===== src/rtl/pulse_conditioner.sv =====
// pulse_conditioner: synchronises an asynchronous detector input, rejects glitches
// shorter than FILTER_LEN cycles, emits one 1-cycle pulse per accepted event and
// enforces a dead-time afterwards. Accepted events are counted, saturating.
// Optional feature macro: PULSE_COND_REJECT_CNT_EN adds the reject_count port and
// its counter; without it the block is otherwise identical.
module pulse_conditioner #(
    parameter int SYNC_STAGES = 2,
    parameter int FILTER_LEN  = 3,
    parameter int DEADTIME    = 20,
    parameter int INVERT      = 1,
    parameter int COUNT_W     = 32
) (
    input  logic               clk,
    input  logic               rst,
    input  logic               signal_in,
    input  logic               enable,
    input  logic               count_clear,
    output logic               pulse_out,
    output logic               busy,
    output logic [COUNT_W-1:0] event_count
`ifdef PULSE_COND_REJECT_CNT_EN
    ,
    output logic [COUNT_W-1:0] reject_count
`endif
);

    typedef enum logic [1:0] {
        IDLE    = 2'd0,
        QUALIFY = 2'd1,
        HOLDOFF = 2'd2,
        REARM   = 2'd3
    } state_t;

    localparam int QW = $clog2(FILTER_LEN + 1);
    localparam int DW = $clog2(DEADTIME + 1);
    localparam logic [QW-1:0]      QUAL_LAST = QW'(FILTER_LEN - 1);
    localparam logic [DW-1:0]      DEAD_LAST = DW'(DEADTIME - 1);
    localparam logic               INV       = 1'(INVERT);
    localparam logic [COUNT_W-1:0] CNT_MAX   = {COUNT_W{1'b1}};

    logic [SYNC_STAGES-1:0] r_rst_sync;
    logic [SYNC_STAGES-1:0] r_sync;
    state_t                 r_state;
    logic [QW-1:0]          r_qual_cnt;
    logic [DW-1:0]          r_dead_cnt;
    logic                   r_pulse;
    logic [COUNT_W-1:0]     r_event_count;

    logic                   w_rst_n;
    logic                   w_s;
    state_t                 w_state_next;
    logic [QW-1:0]          w_qual_next;
    logic [DW-1:0]          w_dead_next;
    logic                   w_pulse_next;
    logic                   w_reject;

    // Reset release is delayed by SYNC_STAGES clocks so that the input chain, which
    // leaves reset on the raw rst, already holds the live input when the FSM starts;
    // the FSM therefore never sees the all-zero reset contents as a phantom event.
    always_ff @(posedge clk or negedge rst) begin
        // NOTE: sequential state uses non-blocking assignments so every flop samples
        // pre-edge values regardless of statement order.
        if (!rst) r_rst_sync <= '0;
        else      r_rst_sync <= {r_rst_sync[SYNC_STAGES-2:0], 1'b1};
    end

    assign w_rst_n = r_rst_sync[SYNC_STAGES-1];

    // Input synchroniser chain for the asynchronous detector level.
    always_ff @(posedge clk or negedge rst) begin
        if (!rst) r_sync <= '0;
        else      r_sync <= {r_sync[SYNC_STAGES-2:0], signal_in};
    end

    assign w_s = r_sync[SYNC_STAGES-1] ^ INV;

    // FSM state and counter registers.
    always_ff @(posedge clk or negedge w_rst_n) begin
        if (!w_rst_n) begin
            r_state    <= IDLE;
            r_qual_cnt <= '0;
            r_dead_cnt <= '0;
            r_pulse    <= 1'b0;
        end else begin
            r_state    <= w_state_next;
            r_qual_cnt <= w_qual_next;
            r_dead_cnt <= w_dead_next;
            r_pulse    <= w_pulse_next;
        end
    end

    // Next-state logic; enable=0 overrides everything and abandons the event.
    always_comb begin
        // NOTE: every output of this block gets a default first, so no path can
        // leave a value unassigned and infer a latch.
        w_state_next = r_state;
        w_qual_next  = r_qual_cnt;
        w_dead_next  = r_dead_cnt;
        w_reject     = 1'b0;
        if (!enable) begin
            w_state_next = IDLE;
            w_qual_next  = '0;
            w_dead_next  = '0;
        end else begin
            unique case (r_state)
                IDLE: begin
                    if (w_s) begin
                        if (FILTER_LEN == 1) begin
                            w_state_next = HOLDOFF;
                            w_dead_next  = '0;
                        end else begin
                            w_state_next = QUALIFY;
                            w_qual_next  = QW'(1);
                        end
                    end
                end
                QUALIFY: begin
                    if (!w_s) begin
                        w_state_next = IDLE;
                        w_qual_next  = '0;
                        w_reject     = 1'b1;
                    end else if (r_qual_cnt == QUAL_LAST) begin
                        w_state_next = HOLDOFF;
                        w_dead_next  = '0;
                    end else begin
                        w_qual_next = r_qual_cnt + QW'(1);
                    end
                end
                HOLDOFF: begin
                    if (r_dead_cnt == DEAD_LAST) w_state_next = REARM;
                    else                         w_dead_next  = r_dead_cnt + DW'(1);
                end
                REARM: begin
                    if (!w_s) w_state_next = IDLE;
                end
                default: w_state_next = IDLE;
            endcase
        end
    end

    // The pulse is registered: it is high exactly in the first HOLDOFF cycle.
    assign w_pulse_next = (w_state_next == HOLDOFF) && (r_state != HOLDOFF);

    // Accepted-event counter; it steps on the same edge that raises pulse_out.
    always_ff @(posedge clk or negedge w_rst_n) begin
        if (!w_rst_n)                                r_event_count <= '0;
        else if (count_clear)                        r_event_count <= '0;
        else if (w_pulse_next && r_event_count != CNT_MAX) r_event_count <= r_event_count + 1'b1;
    end

`ifdef PULSE_COND_REJECT_CNT_EN
    logic [COUNT_W-1:0] r_reject_count;

    // Glitch counter; only aborts caused by the input dropping are counted.
    always_ff @(posedge clk or negedge w_rst_n) begin
        if (!w_rst_n)                                r_reject_count <= '0;
        else if (count_clear)                        r_reject_count <= '0;
        else if (w_reject && r_reject_count != CNT_MAX) r_reject_count <= r_reject_count + 1'b1;
    end

    assign reject_count = r_reject_count;
`endif

    assign pulse_out   = r_pulse;
    assign busy        = (r_state != IDLE);
    assign event_count = r_event_count;

endmodule

===== config.mk =====
export PLATFORM = ihp-sg13g2
export DESIGN_NAME = pulse_conditioner
export DESIGN_NICKNAME = d
export VERILOG_FILES = /design/src/rtl/pulse_conditioner.sv
export SDC_FILE = /design/constraint.sdc
export NUM_CORES = 1
export LEC_CHECK = 0
export ABC_AREA = 1
export BUFFER_PORTS_ARGS = -buffer_cell sg13g2_buf_1
export CAP_MARGIN = 20
export CORE_MARGIN = 20
export CORE_UTILIZATION = 30
export CTS_CLUSTER_SIZE = 4
export DETAILED_ROUTE_END_ITERATION = 6
export GPL_TIMING_DRIVEN = 0
export MAX_ROUTING_LAYER = Metal4
export SLEW_MARGIN = 30
export SYNTH_ARGS = -nofsm -noshare
export SYNTH_HDL_FRONTEND = slang
export SYNTH_SLANG_ARGS = --single-unit

===== constraint.sdc =====
create_clock -name clk -period 4.08 [get_ports clk]
set_input_delay 0.816 -clock clk [delete_from_list [all_inputs] [get_ports clk]]
set_output_delay 0.816 -clock clk [all_outputs]
set_load 0.02 [all_outputs]

==> results.cfg, run 1 <==
[critical_path]
cp_cell_sequence = nand2_2 > nor3_2 > nand4_1 > nor3_2 > nand4_1 > nor3_2 > nand4_1 > nor3_2 > nand4_1 > nor3_2 > nand4_1 > buf_2 > buf_1 > nand2_2 > nand2_2 > buf_4 > buf_1 > nand2_1 > nand2_1
cp-start-kind = register
r2r_cells = 19
crit_path_start = event_count[0]
crit_slowest_cell = nand4_1
crit_fanout = 8
cp.required_ps = 4200
reg2reg_slack_ps = 810
worstSetupPathType = register to register
regToRegStartpoint = event_count[0]
r2r-end = event_count[9]
worstSetupEndpoint = event_count[9]
critPathCaptureType = register
slowest_delay_ps = 260
cp.arrival_ps = 3390

[sta]
maxSlewHeadroom_pct = 89.9
finalClockSkew_ps = 9.05
rsz0062_at_grt = false
final-hold-violation-count = 0
worst_slack_ps = 807
drv_fanout = 0
period_share_pct = 80.2
fin_setup_tns_ps = 0
max_slew.worst_pin.slew_ps = 252
min_period_ps = 3270
slew_violations = 0
setup_viol = 0
fmax_mhz = 306
holdWs_ps = 196

[logic_synthesis]
yosys_warnings = 1
synth_fp_nets = 334
yosysUniqueCellTypes = 23
synthCells = 329
synth_seq_cells = 46
synth_area_um2 = 4560
ys_seq_area_share_pct = 49.4
syn_area_per_cell_um2 = 13.9

[clock_network]
clock_path_buffers = 2
cts.sinks = 46
holdBufCountCts = 0
cts_resized = 0
cts_inserted_buffers = 9
clock_latency_ps = 240
cts_setup_buffers = 0
cts_root_buf = buf_4
path_clk_slew_ps = 50
ctsHtreeMaxLevel = 3
cts_tree = built

[detailed_routing]
antenna_left = 0
via_per_inst = 5.65
wl_metal2_um = 4380
dr.pass1.iters = 4
drc = 0
wl_metal4_um = 123
routed_wl_um = 8750
vias = 2243
drt_iter0_markers = 80
detail_route.wl_per_cell_um = 22.0
wl_metal3_um = 4250

[power]
leakage_nw = 587
pwr-share-clk_pct = 22.4
vdd_drop_max_v = 0.00179
power.density_nw_per_um2 = 161
switching_power_uw = 122
internal-power_uw = 699
p_comb_share_pct = 3.3
p_total_uw = 822
p_sw_share_pct = 14.8
seq_power_share_pct = 74.4

[global_route]
grt.total_usage_pct = 6.41
antenna_found_initial = 0
grt_pass1_vias = 2310
overflow = 0
grt_max_degree = 9
grt_pass1_wl_um = 13900

[floorplan]
num_io_pins = 39
initial_core_util_pct = 31.7
nWellTaps = 0
die_area_um2 = 26700
rows = 31
die_h_um = 163
core_um2 = 14400
die_w_um = 163

[place]
place_area_um2 = 4970
pre_cts_slack_ps = 784
port_buffers = 37
dp.cells = 386
dp_hpwl_um = 6870
gp_congestion = 0.604

[layout]
regArea_um2 = 2250
finish.utilization_pct = 35.5
nFillCells = 982
final_cells = 397
post-route-cell-area_um2 = 5110
area_growth_pct = 12.2
final_nets = 402
multi_input_area_um2 = 1940
layout-drive-gt1-share_pct = 5.79
n_antenna_cell = 0

[outcome]
status = completed

[hold_path]
worstHoldPathCells = 0
min_path_type = register to register

[flow_run]
max_cap_violations = 0
[power groups by stage]
stage	Clock, mW	Sequential (mW)	Combinational, mW
3_3_place_gp	0	0.625	0.0178
4_1_cts	0.190	0.611	0.0272
6_report	0.184	0.611	0.0269
2_1_floorplan	0	0.623	0.0125
3_5_place_dp	0	0.619	0.0270
5_1_grt	0.207	0.610	0.0300
[cells in the final DEF, fill, tap and decap left out]
| cell type | netlist | final |
|---|---|---|
| o21ai_1 | 5 | 5 |
| nor2_1 | 39 | 39 |
| nor2b_1 | 3 | 3 |
| nand3_1 | 37 | 37 |
| nor4_1 | 1 | 1 |
| nand2b_1 | 1 | 1 |
| a21oi_1 | 10 | 10 |
| nand2_2 | 3 | 3 |
| xor2_1 | 2 | 2 |
| buf_1 | 8 | 65 |
| nor3_2 | 5 | 5 |
| tiehi | 1 | 1 |
| buf_2 | 4 | 4 |
| and3_1 | 1 | 1 |
| xnor2_1 | 3 | 3 |
| a21o_1 | 1 | 1 |
| inv_1 | 43 | 45 |
| buf_4 | 2 | 11 |
| dfrbpq_1 | 46 | 46 |
| nand2_1 | 72 | 72 |
| nand4_1 | 13 | 13 |
| and2_1 | 2 | 2 |
| nor3_1 | 27 | 27 |
[cell usage after synthesis (all sizes together)]
cell    count  area share, %
inv        43            5.1
a21o        1           0.28
xor2        2           0.64
and2        2           0.40
nand2b      1           0.20
nand4      13            3.1
nor3       32            7.2
nand3      37            7.4
buf        14            2.7
nor2       39            6.2
nor2b       3           0.60
nand2      75             12
a21oi      10            2.0
o21ai       5           0.99
and3        1           0.28
tiehi       1           0.16
xnor2       3           0.96
dfrbpq     46             49
nor4        1           0.24
[worst min path at each step]
stage / startpoint / to / slack [ps]
after floorplan: r_rst_sync[0] / r_rst_sync[1] / 180
after global placement: r_rst_sync[0] / r_rst_sync[1] / 180
after detailed placement: r_rst_sync[0] / r_rst_sync[1] / 180
after CTS: r_rst_sync[0] / r_rst_sync[1] / 200
after global routing: r_rst_sync[0] / r_rst_sync[1] / 210
final: r_rst_sync[0] / r_rst_sync[1] / 200
[cells by family after synthesis]
logic type	count (synthesis)	share of synthesized area (%)
AO/OA/AOI/OAI	16	3.26
XOR/XNOR	5	1.59
buffers and inverters	57	7.84
flip-flops	46	49.4
other	1	0.159
AND/OR/NAND/NOR	204	37.7
[area by class of cell]
type / instances / area share (%)
flip-flops and latches: 46 / 44.1
clock inverters: 2 / 0.213
plain buffers: 14 / 2.41
multi-input cells: 225 / 38.0
inverters: 43 / 4.58
clock buffers: 9 / 2.55
tie cells: 1 / 0.142
repair buffers: 57 / 8.09
[registers in the layout, indices dropped and copies added, names as in the netlist]
name	cells
r_rst_sync	2
r_qual_cnt	2
r_sync	2
pulse_out	1
r_dead_cnt	5
event_count	32
r_state	2
[layer usage]
layer   share of wire [%]  track usage, %
Metal2                 50            10.6
Metal4                1.4               0
Metal5                  0               -
Metal3                 49            8.14
[worst max-delay path: cells and delay by family, from the launching register on]
| family | cells | cell delay, ps |
|---|---|---|
| flip-flops | 1 | 250 |
| buffers and inverters | 4 | 520 |
| AND/OR/NAND/NOR | 15 | 2370 |
Note: power is estimated with default switching activity, not from simulation.
==> run 2, diff against run 1 <==
==> constraint.sdc (replaced) <==
create_clock -name clk -period 3.2 [get_ports clk]
set_input_delay 0.64 -clock clk [delete_from_list [all_inputs] [get_ports clk]]
set_output_delay 0.64 -clock clk [all_outputs]
set_load 0.02 [all_outputs]
==> results.cfg, run 2 (same netlist as run 1, synthesis figures left out) <==
[layout]
post-route-cell-area_um2 = 5220
layout_common_cells = nand2_1 (72), buf_1 (71), inv_1 (45), dfrbpq_1 (45), nor2_1 (39)
layout-drive-gt1-share_pct = 7.56
area_growth_pct = 14.6
finish.utilization_pct = 36.3
n_antenna_cell = 0
layout_commonest_cell = nand2_1
largest_register_ffs = 32
final_cells = 410
final_nets = 415

[global_route]
grt_pass1_wl_um = 13900
antenna_found_initial = 0
grt_pass1_vias = 2331
grt_max_degree = 9
grt.total_usage_pct = 6.44
overflow = 0

[sta]
slew_violations = 0
period_share_pct = 93.6
worst_slack_ps = 204
finalClockSkew_ps = 7.99
min_period_ps = 3000
drv_fanout = 0
max_slew.worst_pin.slew_ps = 245
fin_setup_tns_ps = 0
holdWs_ps = 196
fmax_mhz = 334
final-hold-violation-count = 0
maxSlewHeadroom_pct = 90.2
setup_viol = 0

[critical_path]
critPathCaptureType = register
cp-start-kind = register
regToRegStartpoint = event_count[1]
cp_cell_sequence = nand2_2 > nor3_2 > nand4_1 > buf_2 > nor3_2 > nand4_1 > nor3_2 > nand4_1 > nor3_2 > nand4_1 > buf_2 > nor3_2 > nand4_1 > buf_2 > buf_2 > nand2_2 > buf_2 > buf_1 > nand3_1 > nand2_1
slowest_delay_ps = 240
cp.required_ps = 3310
crit_fanout = 8
crit_slowest_cell = nand4_1
path_delay_family = simple AND/OR/NAND/NOR gates
r2r_cells = 20
reg2reg_slack_ps = 200
cp.arrival_ps = 3110
critical_path_buf_inv_count = 6
r2r-end = event_count[17]
worstSetupPathType = register to register

[hold_path]
min_to = r_rst_sync[1]
hp-start = r_rst_sync[0]
worstHoldPathCells = 0
min_path_type = register to register

[detailed_routing]
vias = 2318
dr.pass1.iters = 4
routed_wl_um = 8940
detail_route.wl_per_cell_um = 21.8
antenna_left = 0
drt_iter0_markers = 62
via_per_inst = 5.65
drc = 0

[clock_network]
cts_inserted_buffers = 9
holdBufCountCts = 0
cts.sinks = 46
cts_root_buf = buf_4
ctsHtreeMaxLevel = 3
path_clk_slew_ps = 40
cts_tree = built
clock_path_buffers = 2
clock_latency_ps = 230

[floorplan]
num_io_pins = 39
initial_core_util_pct = 31.7
nWellTaps = 0
core_um2 = 14400
die_h_um = 163
die_area_um2 = 26700
rows = 31
die_w_um = 163

[place]
pre_cts_slack_ps = -96.3
dp_hpwl_um = 6870
port_buffers = 37
place_area_um2 = 4970
dp.cells = 386
gp_congestion = 0.604

[power]
p_total_mw = 1.05
leakage_nw = 581
power.density_nw_per_um2 = 200
vdd_drop_max_v = 0.00156

[flow_run]
max_cap_violations = 0

[outcome]
status = completed
run 2: power breakdown:
part / switching [mW] / internal [mW]
combinational: 0.0253 / 0.00916
sequential: 0.00152 / 0.778
clock: 0.127 / 0.105
total: 0.153 / 0.892
run 2: area by class of cell:
type | count | area, um^2
Timing Repair Buffer | 70 | 521
Tie cell | 1 | 7.26
Clock buffer | 9 | 131
Fill cell | 976 | 9180
Clock inverter | 2 | 10.9
Multi-Input combinational cell | 225 | 1940
Buffer | 14 | 123
Sequential cell | 46 | 2260
Inverter | 43 | 234
run 2: worst max-delay path by stage:
stage,startpoint,end,slack (ps),cells after the start
after floorplan,event_count[0],event_count[18],760,17
after global placement,event_count[0],event_count[17],290,17
after detailed placement,event_count[0],event_count[18],-100,19
final,event_count[1],event_count[17],200,20
after CTS,event_count[0],event_count[17],20,21
after global routing,event_count[1],event_count[17],-80,20
run 2: metal layers:
metal	vias to the layer above	track usage, %	wire (um)
Metal1	1258	-	-
Metal2	1026	10.6	4490
Metal3	34	8.16	4340
Metal4	0	0	108
Metal5	-	-	0
run 2: what timing repair did:
item / 4_1_cts / 5_1_grt
pin swaps: 2 / 6
setup endpoints to repair: 26 / 27
resized for setup: 0 / 6
setup buffers: 3 / 10
==> run 3, diff against run 2 <==
--- a/config.mk
+++ b/config.mk
@@ -9,7 +9,7 @@
 export BUFFER_PORTS_ARGS = -buffer_cell sg13g2_buf_1
 export CAP_MARGIN = 20
 export CORE_MARGIN = 20
-export CORE_UTILIZATION = 30
+export CORE_UTILIZATION = 40
 export CTS_CLUSTER_SIZE = 4
 export DETAILED_ROUTE_END_ITERATION = 6
 export GPL_TIMING_DRIVEN = 0
==> results.cfg, run 3 (same netlist as run 1, synthesis figures left out) <==
[detailed_routing]
dr.pass1.iters = 4
wl_metal2_um = 4540
detail_route.wl_per_cell_um = 20.3
drc = 0
wl_metal3_um = 3700
antenna_left = 0
via_per_inst = 5.50
wl_metal4_um = 138
vias = 2267
drt_iter0_markers = 92
routed_wl_um = 8380

[critical_path]
critPathCaptureType = register
path_delay_family = simple AND/OR/NAND/NOR gates
cp_cell_sequence = nand2_2 > nor3_2 > nand4_1 > buf_2 > nor3_2 > nand4_1 > buf_2 > nor3_2 > nand4_1 > nor3_2 > nand4_1 > buf_2 > nor3_2 > nand4_1 > buf_2 > buf_2 > nand2_2 > nand2_2 > buf_4 > buf_1 > nand2_1 > nand2_1
critical_path_buf_inv_count = 7
regToRegStartpoint = event_count[1]
cp.required_ps = 3320
cp.arrival_ps = 3080
slowest_delay_ps = 220
cp-start-kind = register
crit_slowest_cell = dfrbpq_1
crit_fanout = 8
crit_path_start = event_count[1]
worstSetupPathType = register to register

[outcome]
status = completed

[global_route]
grt_pass1_vias = 2236
busiest_layer = Metal2
use_metal3_pct = 8.69
grt.total_usage_pct = 7.65
overflow = 0
grt_pass1_wl_um = 13500
antenna_found_initial = 0
grt_util_metal2_pct = 13.9
grt_max_degree = 9
metal4_usage_pct = 0

[layout]
layout-drive-gt1-share_pct = 7.28
n_antenna_cell = 0
largest_register_ffs = 32
final_nets = 417
final_cells = 412
layout_common_cells = buf_1 (74), nand2_1 (72), inv_1 (45), dfrbpq_1 (45), nor2_1 (39)
layout_commonest_cell = buf_1
area_growth_pct = 14.8

[floorplan]
die_w_um = 147
num_io_pins = 39
rows = 27
nWellTaps = 0
core_um2 = 10900
die_area_um2 = 21500
initial_core_util_pct = 41.9
die_h_um = 147

[clock_network]
path_clk_slew_ps = 50
cts_root_buf = buf_4
clock_latency_ps = 230
cts.sinks = 46
ctsHtreeMaxLevel = 3
cts_inserted_buffers = 9
holdBufCountCts = 0
clock_path_buffers = 2
cts_tree = built

[hold_path]
min_path_type = register to register
hp-start = r_rst_sync[0]

[flow_run]
max_cap_violations = 0

[power]
internal-power_uw = 892
switching_power_uw = 154
pwr-share-clk_pct = 22.3
p_sw_share_pct = 14.7
power.density_nw_per_um2 = 200
seq_power_share_pct = 74.5
p_comb_share_pct = 3.2
leakage_nw = 366
vdd_drop_max_v = 0.00292

[sta]
maxSlewHeadroom_pct = 90.0
fmax_mhz = 337
period_share_pct = 92.7
holdWs_ps = 196
setup_viol = 0
final-hold-violation-count = 0
drv_fanout = 0
slew_violations = 0
finalClockSkew_ps = 7.12
min_period_ps = 2970
max_slew.worst_pin.slew_ps = 251

[place]
gp_congestion = 0.590
port_buffers = 37
dp.cells = 386
dp_hpwl_um = 6350
[run 3: changes by cell type in the layout (fill, tap and decap cells not counted), sizes merged]
cell and change:
buf +2
[run 3: through the flow]
step | area [um^2] | utilization (%) | setup WS, ps | power (mW) | TNS, ps
4_1_cts | 5120 | 47.1 | 20.0 | 1.05 | 0
5_1_grt | 5240 | 48.1 | -53.1 | 1.08 | -662
3_3_place_gp | 4830 | 44.4 | 309 | 0.820 | 0
3_5_place_dp | 4970 | 45.7 | -23.5 | 0.823 | -200
6_report | 5240 | 48.1 | 234 | 1.05 | 0
2_1_floorplan | 4560 | - | 758 | 0.810 | 0
[run 3: what timing repair did]
action                                  CTS  global route
endpoints found under the setup margin   17            31
resized for setup                         0             4
pin swaps                                 1             8
setup buffers                             1            14
[run 3: worst paths after layout]
path,endpoint,slack [ps],cells past startpoint
min reg2reg,r_rst_sync[1],200,0
max,event_count[18],230,22
max in group asynchronous,event_count[13],2380,2
min in group asynchronous,r_state[1],480,1
min,r_rst_sync[1],200,0
max reg2reg,event_count[18],230,22
[run 3: area by class of cell]
cell class / instances / area, um^2
Clock inverter: 2 / 10.9
Tie cell: 1 / 7.26
Fill cell: 670 / 5640
Multi-Input combinational cell: 225 / 1940
Timing Repair Buffer: 72 / 533
Inverter: 43 / 234
Sequential cell: 46 / 2260
Buffer: 14 / 123
Clock buffer: 9 / 131
[run 3: metal layers]
| layer | part of all wire [%] | up-vias |
|---|---|---|
| Metal1 | - | 1262 |
| Metal2 | 54 | 977 |
| Metal3 | 44 | 28 |
| Metal4 | 1.6 | 0 |
| Metal5 | 0 | - |
[run 3: power by group through the flow]
stage	Combinational [mW]	Sequential, mW	Clock (mW)
3_5_place_dp	0.0334	0.789	0
3_3_place_gp	0.0228	0.797	0
5_1_grt	0.0383	0.778	0.263
4_1_cts	0.0337	0.779	0.241
2_1_floorplan	0.0160	0.794	0
6_report	0.0338	0.779	0.233
